$ cat src/rtl/cla_exp_pipe.sv
// Valid+data delay line that keeps the expected result aligned with the adder latency.
module cla_exp_pipe #(
  parameter int DATA_W = 8,
  parameter int STAGES = 1
) (
  input  logic              clk,
  input  logic              rst,
  input  logic              vld_in,
  input  logic [DATA_W-1:0] din,
  output logic              vld_out,
  output logic [DATA_W-1:0] dout
);
  logic [STAGES-1:0] vld_p;
  logic [DATA_W-1:0] data_p [STAGES];

  always_ff @(posedge clk) begin
    if (rst) begin
      vld_p <= '0;
    end else begin
      vld_p[0] <= vld_in;
      for (int i = 1; i < STAGES; i++) vld_p[i] <= vld_p[i-1];
    end
  end

  always_ff @(posedge clk) begin
    data_p[0] <= din;
    for (int i = 1; i < STAGES; i++) data_p[i] <= data_p[i-1];
  end

  assign vld_out = vld_p[STAGES-1];
  assign dout    = data_p[STAGES-1];
endmodule

$ cat config.mk
export PLATFORM = asap7
export DESIGN_NAME = cla_exp_pipe
export DESIGN_NICKNAME = d
export VERILOG_FILES = /design/src/rtl/cla_exp_pipe.sv
export SDC_FILE = /design/constraint.sdc
export NUM_CORES = 1
export LEC_CHECK = 0
export ABC_AREA = 0
export BUFFER_PORTS_ARGS = -buffer_cell BUFx3_ASAP7_75t_R
export CAP_MARGIN = 20
export CORE_AREA = 1 1 5.1 5.3
export CORNER = BC
export CTS_CLUSTER_SIZE = 40
export DETAILED_ROUTE_END_ITERATION = 16
export DIE_AREA = 0 0 6.1 6.3
export HOLD_SLACK_MARGIN = 15.0
export PLACE_DENSITY_LB_ADDON = 0.12
export SETUP_SLACK_MARGIN = 30.0
export SLEW_MARGIN = 30
export SYNTH_ARGS = -nofsm -noshare
export SYNTH_HDL_FRONTEND = slang
export SYNTH_SLANG_ARGS = --single-unit
$ cat constraint.sdc
# times in ps, capacitances in fF
create_clock -name clk -period 80 [get_ports clk]
set_clock_uncertainty 10 [all_clocks]
set_input_delay 0 -clock clk [delete_from_list [all_inputs] [get_ports clk]]
set_output_delay 0 -clock clk [all_outputs]
set_load 10 [all_outputs]
==> impl_metrics.json, run 1 <==
{
  "cts_sinks": 9,
  "die_h_um": 6.300,
  "num-nets-final": 55,
  "port-buffer-count": 19,
  "required_ps": 70,
  "seq_area_frac_synth_pct": 81.45,
  "regArea_um2": 2.624,
  "antennaDiodeCount": 0,
  "wl_m4_um": 12,
  "wl_per_cell_um": 0.8219,
  "cp-start-kind": "register",
  "worst_pin_slew_ps": 21.64,
  "vias_per_cell": 2.890,
  "start_util_pct": 19.64,
  "crit_type": "register to primary output",
  "syn_area_um2": 3.222,
  "rows": 15,
  "post-route-min-period_ps": 103.0,
  "ys.warnings.count": 1,
  "drt-initial-drc-count": 2,
  "drc": 0,
  "cts_tree": "built",
  "grt_pass1_wl_um": 98,
  "dpl.hpwl_um": 53.80,
  "syn_area_per_cell_um2": 0.1611,
  "cp_max_fo": 1,
  "ir_worst_vdd_uv": 10910,
  "coreArea_um2": 16.40,
  "place_congestion": 0.5101,
  "max_freq_ghz": 9.709,
  "h-tree-depth": 1,
  "holdCritStartpoint": "din[1]",
  "ios": 20,
  "cts_max_path_buffers": 2,
  "syn_inst": 20,
  "power_density_mw_per_mm2": 56010,
  "hold_depth": 1,
  "ys_ff_latch": 9,
  "grt_pass1_vias": 263,
  "layout_common_cells": "10 x BUFx3, 9 x INVx3, 9 x DFFHQNx1, 9 x BUFx6f, 4 x BUFx2",
  "m3_length_um": 26,
  "first_pass_iters": 2,
  "holdWs_ps": -40.35,
  "antenna_left": 0,
  "violations": "hold timing, setup timing",
  "area_delta_synth_final_pct": 112.2,
  "fillers": 79,
  "final_core_util_pct": 41.69,
  "fin_crit_sh_pct": 128.7,
  "routed_wl_um": 60,
  "cts_buffers": 3,
  "critPathCaptureType": "primary output",
  "synth_fp_nets": 31,
  "finalHoldViolCount": 9,
  "dieArea_um2": 38.43,
  "grt_use_total_pct": 2.348,
  "synth.distinct_cells": 4,
  "layout_commonest_cell": "BUFx3",
  "finalSetupViolations": 9,
  "grt-ovfl-total": 0,
  "power.static_leakage_nw": 4.020,
  "die_w_um": 6.100,
  "maxSlewHeadroom_pct": 93.24,
  "critical_path_arrival_ps": 93,
  "maxSlewViolCount": 0,
  "clk_pin_slew_ps": 13,
  "status": "finished, violations left",
  "grt_max_degree": 6,
  "ctsRootBufferMaster": "BUFx2",
  "post-cts-setup-buffer-count": 0,
  "drive_above_1_share_pct": 79.07,
  "hp-class": "primary input to register",
  "multi_input_area_um2": 0.1458,
  "maxCapViolations": 0,
  "min_to": "data_p[0][1]",
  "wl_m2_um": 14,
  "vias": 211,
  "rsz0062_at_grt": "yes",
  "layout_setup_ws_ps": -23.00
}
## worst max-delay path: stages (launching register included)
cell and delay (ps):
DFFHQNx1 41, INVx3 7, BUFx6f 16
## where the power goes
| part | internal (mW) | switching, mW | total, mW |
|---|---|---|---|
| Sequential | 0.171 | 0.00677 | 0.178 |
| Clock | 0.0661 | 0.0586 | 0.125 |
| Combinational | 0.0378 | 0.0423 | 0.0800 |
| Total | 0.275 | 0.108 | 0.383 |
## per-stage QoR
stage / TNS, ps / setup WS (ps) / cell area, um^2 / total power [mW] / std cells
after floorplan: 0 / 16.57 / 3.485 / 0.2217 / 20
after global placement: 0 / 5.734 / 6.022 / 0.2514 / 69
after detailed placement: 0 / 5.181 / 6.022 / 0.2518 / 69
after CTS: -206.2 / -23.45 / 6.838 / 0.3859 / 73
after global routing: -229.3 / -26.34 / 6.838 / 0.3943 / 73
final: -201.3 / -23.00 / 6.838 / 0.3830 / 73
## cells by family after synthesis
logic type,count (synthesis),share of synthesized area (%)
buf+inv,10,14.03
flops,9,81.45
simple gates,1,4.525
## layout make-up
cell class / instances / area share (%)
Sequential cell: 9 / 38.38
Timing Repair Buffer: 19 / 31.98
Tap cell: 30 / 12.79
Inverter: 10 / 10.45
Clock buffer: 4 / 4.264
Multi-Input combinational cell: 1 / 2.132
## worst max path at each step
stage,from,to,cells after the start
after CTS,vld_out,vld_out,2
after global placement,data_p[0][5],dout[5],2
after floorplan,data_p[0][0],dout[0],1
after global routing,data_p[0][6],dout[6],2
after detailed placement,vld_out,vld_out,2
final,vld_out,vld_out,2
## metal layers
layer / part of all wire (%) / vias up / global-route usage (%)
M1: - / 95 / -
M2: 23 / 84 / 2.462
M3: 43 / 20 / 3.987
M4: 20 / 12 / 2.752
M5: 12 / 0 / 2.720
M6: 0 / 0 / 0
M7: 0 / - / 0
## flip-flops by register name (all words and copies together) (netlist names)
register,cells
data_p,8
vld_out,1
## Yosys cell counts (all sizes together)
| library cell | instances | share of area (%) |
|---|---|---|
| INV | 10 | 14 |
| DFFHQN | 9 | 81 |
| AND2 | 1 | 4.5 |
## what timing repair did
item / 4_1_cts / 5_1_grt
hold endpoints to repair: 9 / 9
endpoints found under the setup margin: 9 / 9
resized for setup: 18 / 0
(Power assumes the default switching activity.)
==> inputs of run 2 (changes only) <==
--- a/config.mk
+++ b/config.mk
@@ -6,6 +6,7 @@
 export NUM_CORES = 1
 export LEC_CHECK = 0
 export ABC_AREA = 0
+export ABC_CLOCK_PERIOD_IN_PS = 80
 export BUFFER_PORTS_ARGS = -buffer_cell BUFx3_ASAP7_75t_R
 export CAP_MARGIN = 20
 export CORE_AREA = 1 1 5.1 5.3
@@ -15,6 +16,7 @@
 export DIE_AREA = 0 0 6.1 6.3
 export HOLD_SLACK_MARGIN = 15.0
 export PLACE_DENSITY_LB_ADDON = 0.12
+export REMOVE_ABC_BUFFERS = 1
 export SETUP_SLACK_MARGIN = 30.0
 export SLEW_MARGIN = 30
 export SYNTH_ARGS = -nofsm -noshare
==> run 2 against run 1 <==
The flow still finishes with violations (hold timing, setup timing); setup slack improved by 2.4 ps; design area decreased by 3.8%; total power decreased by 2.0%; hold slack improved by 0.11 ps; clock-buffer cell count unchanged; critical path depth unchanged; via count increased by 7.6%; clock power about the same; sequential power decreased by 2%; maximum frequency increased by 2.4%; first-iteration DRC count decreased by 100%; highest routed layer unchanged.
==> impl_metrics.json, run 2 (synthesized netlist as in run 1, its figures left out) <==
{
  "coreArea_um2": 16.40,
  "pre_cts_slack_ps": 9.731,
  "wl_per_cell_um": 0.7397,
  "grt_use_total_pct": 2.156,
  "first_pass_iters": 1,
  "required_ps": 70,
  "use_m3_pct": 2.766,
  "power_density_mw_per_mm2": 57100,
  "status": "finished, violations left",
  "finalSetupViolations": 9,
  "grt_pass1_vias": 250,
  "cts_tree": "built",
  "die_h_um": 6.300,
  "vias_per_cell": 3.110,
  "tns_ps": -177.5,
  "clk_pin_slew_ps": 13,
  "area_delta_synth_final_pct": 104.1,
  "layout_setup_ws_ps": -20.55,
  "grt_max_degree": 6,
  "largest_reg_flops": 8,
  "drc": 0,
  "antennaDiodeCount": 0,
  "dp.cells": 69,
  "drive_above_1_share_pct": 58.14,
  "place_area_um2": 5.759,
  "rsz0062_at_grt": "yes",
  "cts_sinks": 9,
  "holdWs_ps": -40.24,
  "post-route-min-period_ps": 100.5,
  "power.static_leakage_nw": 3.731,
  "port-buffer-count": 19,
  "maxSlewViolCount": 0,
  "ctsRootBufferMaster": "BUFx2",
  "layout_commonest_cell": "BUFx3",
  "hold_depth": 1,
  "hp-class": "primary input to register",
  "grt_use_m2_pct": 2.881,
  "critical_path_arrival_ps": 91,
  "cp-start-kind": "register",
  "routed_wl_um": 54,
  "final_cell_area_um2": 6.576,
  "dieArea_um2": 38.43,
  "violations": "hold timing, setup timing",
  "drt-initial-drc-count": 0,
  "start_util_pct": 19.64,
  "finalHoldViolCount": 9,
  "place_congestion": 0.4821,
  "gr-usage-m4_pct": 2.638,
  "ios": 20,
  "crit_type": "register to primary output",
  "die_w_um": 6.100,
  "maxSlewHeadroom_pct": 95.37,
  "worst_pin_slew_ps": 14.81,
  "h-tree-depth": 1,
  "grt_pass1_wl_um": 90,
  "maxCapViolations": 0,
  "fin_cells": 73,
  "top_register": "data_p",
  "antenna_left": 0,
  "fin_crit_sh_pct": 125.7,
  "dpl.hpwl_um": 49.80,
  "ir_worst_vdd_uv": 10230,
  "p_total_mw": 0.3754,
  "grt-ovfl-total": 0,
  "max_freq_ghz": 9.946,
  "num-nets-final": 55,
  "critPathCaptureType": "primary output",
  "vias": 227,
  "layout_common_cells": "10 x BUFx3, 9 x INVx1, 9 x DFFHQNx1, 9 x BUFx6f, 4 x BUFx2",
  "grt_busiest_layer": "M5",
  "cp_max_fo": 1,
  "cts_max_path_buffers": 2,
  "post-cts-setup-buffer-count": 0,
  "cts_buffers": 3,
  "rows": 15
}
## run 2: cell count changes in the layout (fill, tap and decap cells not counted)
| cell | before | now |
|---|---|---|
| INVx1 | 0 | 9 |
| INVx3 | 9 | 0 |
## run 2: power breakdown
part           internal, mW  switching [mW]
Clock                0.0661          0.0573
Combinational        0.0359          0.0422
Sequential            0.172         0.00240
Total                 0.274           0.102
## run 2: per-layer routing
metal | share of wire (%) | wire (um)
M5 | 17 | 9
M4 | 22 | 12
M3 | 31 | 17
M2 | 28 | 15
M7 | 0 | 0
M6 | 0 | 0
## run 2: worst paths after layout
check,slack (ps),from,end
hold / removal,-40,din[2],data_p[0][2]
setup / recovery,-21,data_p[0][2],dout[2]
## run 2: area by class of cell
class                   instances  area [um^2]
fillers                        88        9.827
flip-flops and latches          9        2.624
repair buffers                 19        2.187
well taps                      30       0.8748
inverters                      10       0.4520
clock buffers                   4       0.2916
multi-input cells               1       0.1458
## run 2: worst max-delay path, stage by stage (launching register included)
cell and delay (ps):
DFFHQNx1 36, INVx1 8, BUFx6f 16
## run 2: repair_timing
action,CTS,global route
setup endpoints to repair,9,9
resized for setup,18,0
endpoints found under the hold margin,9,9
## run 2: per-stage QoR
stage | utilization [%] | hold WS (ps)
after CTS | 40.09 | -40.81
after floorplan | - | -19.20
after detailed placement | 35.11 | -9.088
after global placement | 35.11 | -9.125
final | 40.09 | -40.24
after global routing | 40.09 | -41.93
==> inputs of run 3 (changes only) <==
--- a/config.mk
+++ b/config.mk
@@ -5,7 +5,7 @@
 export SDC_FILE = /design/constraint.sdc
 export NUM_CORES = 1
 export LEC_CHECK = 0
-export ABC_AREA = 0
+export ABC_AREA = 1
 export ABC_CLOCK_PERIOD_IN_PS = 80
 export BUFFER_PORTS_ARGS = -buffer_cell BUFx3_ASAP7_75t_R
 export CAP_MARGIN = 20
==> run 3 against run 2 <==
The run still ends with hold timing, setup timing unresolved; sequential power barely moved; design area unchanged; final cell count unchanged; sequential cell count is the same; sequential share of layout area is the same; critical endpoint is now dout[5]; largest cell class unchanged.
==> impl_metrics.json, run 3 <==
{
  "wl_m2_um": 10,
  "cts_max_path_buffers": 2,
  "ys_ff_latch": 9,
  "max_freq_ghz": 9.914,
  "hp-class": "primary input to register",
  "synth.distinct_cells": 4,
  "wl_per_cell_um": 0.7534,
  "dpl.hpwl_um": 52.80,
  "critical_path_arrival_ps": 91,
  "first_pass_iters": 2,
  "cp-start-kind": "register",
  "violations": "hold timing, setup timing",
  "status": "finished, violations left",
  "wl_m4_um": 9,
  "maxSlewHeadroom_pct": 95.33,
  "drive_above_1_share_pct": 58.14,
  "maxCapViolations": 0,
  "top_register": "data_p",
  "holdWs_ps": -40.05,
  "async_flop_share_pct": 0,
  "dieArea_um2": 38.43,
  "ctsRootBufferMaster": "BUFx2",
  "rsz0062_at_grt": "yes",
  "h-tree-depth": 1,
  "cts_tree": "built",
  "ys.flop_type": "DFFHQNx1",
  "routed_wl_um": 55,
  "syn_inst": 20,
  "layout_setup_ws_ps": -20.86,
  "synth_top_area_share_pct": 81.45,
  "die_w_um": 6.100,
  "tns_ps": -178.1,
  "layout_commonest_cell": "BUFx3",
  "seq_area_frac_synth_pct": 81.45,
  "vias": 212,
  "area_delta_synth_final_pct": 104.1,
  "grt_use_total_pct": 2.193,
  "start_util_pct": 19.64,
  "num-nets-final": 55,
  "finalSetupViolations": 9,
  "layout_common_cells": "10 x BUFx3, 9 x INVx1, 9 x DFFHQNx1, 9 x BUFx6f, 4 x BUFx2",
  "maxSlewViolCount": 0,
  "worst_pin_slew_ps": 14.96,
  "synth_commonest_cells": "9 x DFFHQNx1, 9 x INVx1, 1 x INVx2, 1 x NOR2x2",
  "rows": 15,
  "finalHoldViolCount": 9,
  "grt_max_degree": 6,
  "clk_pin_slew_ps": 13,
  "required_ps": 70,
  "port-buffer-count": 19,
  "power.static_leakage_nw": 3.640,
  "yosys-top-cells-area": "DFFHQNx1 81%, INVx1 12%, NOR2x2 4.5%",
  "cts_buffers": 3,
  "grt-ovfl-total": 0,
  "ios": 20,
  "critPathCaptureType": "primary output",
  "grt_pass1_vias": 263,
  "antenna_left": 0,
  "largest_reg_flops": 8,
  "coreArea_um2": 16.40,
  "ys.warnings.count": 1,
  "die_h_um": 6.300,
  "drt-initial-drc-count": 5,
  "yosysTopAreaCell": "DFFHQNx1",
  "cts_sinks": 9,
  "place_congestion": 0.4741,
  "antennaDiodeCount": 0,
  "grt_pass1_wl_um": 92,
  "crit_type": "register to primary output",
  "post-route-min-period_ps": 100.9,
  "post-cts-setup-buffer-count": 0,
  "ir_worst_vdd_uv": 11250,
  "syn_area_per_cell_um2": 0.1611,
  "p_total_mw": 0.3753,
  "syn_area_um2": 3.222,
  "m3_length_um": 24,
  "drc": 0,
  "vias_per_cell": 2.904,
  "fin_crit_sh_pct": 126.1,
  "cp_max_fo": 1,
  "power_density_mw_per_mm2": 57080
}
## run 3: worst max-delay path, cell delays in order, from the launching register on
cell	delay [ps]
DFFHQNx1	36
INVx1	9
BUFx6f	17
## run 3: per-layer routing
metal  global-route usage (%)  vias to the layer above  part of all wire, %
M1                          -                       95                    -
M2                      2.049                       83                   18
M3                      3.580                       20                   44
M4                      2.294                       14                   16
M5                      3.264                        0                   18
M6                          0                        0                    0
M7                          0                        -                    0
## run 3: cell type report
type / count / area (um^2)
inverter: 10 / 0.4520
tap: 30 / 0.8748
timing repair buffer: 19 / 2.187
sequential: 9 / 2.624
multi-input combinational: 1 / 0.1458
fill: 87 / 9.827
clock buffer: 4 / 0.2916
## run 3: cells by family after synthesis
kind of cell,synth area share (%)
buffers and inverters,14.03
DFF,81.45
and+or+nand+nor,4.525
## run 3: repair_timing
action / CTS / global route
endpoints found under the setup margin: 9 / 9
gates resized for setup: 18 / 0
hold endpoints to repair: 9 / 9
## run 3: worst paths after layout
kind	endpoint	cells after the start	start	slack, ps
max	dout[5]	2	data_p[0][5]	-21
min	data_p[0][5]	1	din[5]	-40
## run 3: power breakdown
group / total [mW] / switching (mW) / internal [mW]
sequential: 0.174 / 0.00244 / 0.172
combinational: 0.0780 / 0.0430 / 0.0350
clock: 0.123 / 0.0572 / 0.0661
total: 0.375 / 0.103 / 0.273
## run 3: through the flow
stage | utilization, % | cells | hold WS, ps | setup slack, ps | area [um^2]
floorplan | - | 20 | -19.20 | 7.276 | 3.222
CTS | 40.09 | 73 | -40.45 | -21.29 | 6.576
global placement | 35.11 | 69 | -9.126 | 10.13 | 5.759
detailed placement | 35.11 | 69 | -9.070 | 8.984 | 5.759
global route | 40.09 | 73 | -41.71 | -24.64 | 6.576
finish | 40.09 | 73 | -40.05 | -20.86 | 6.576
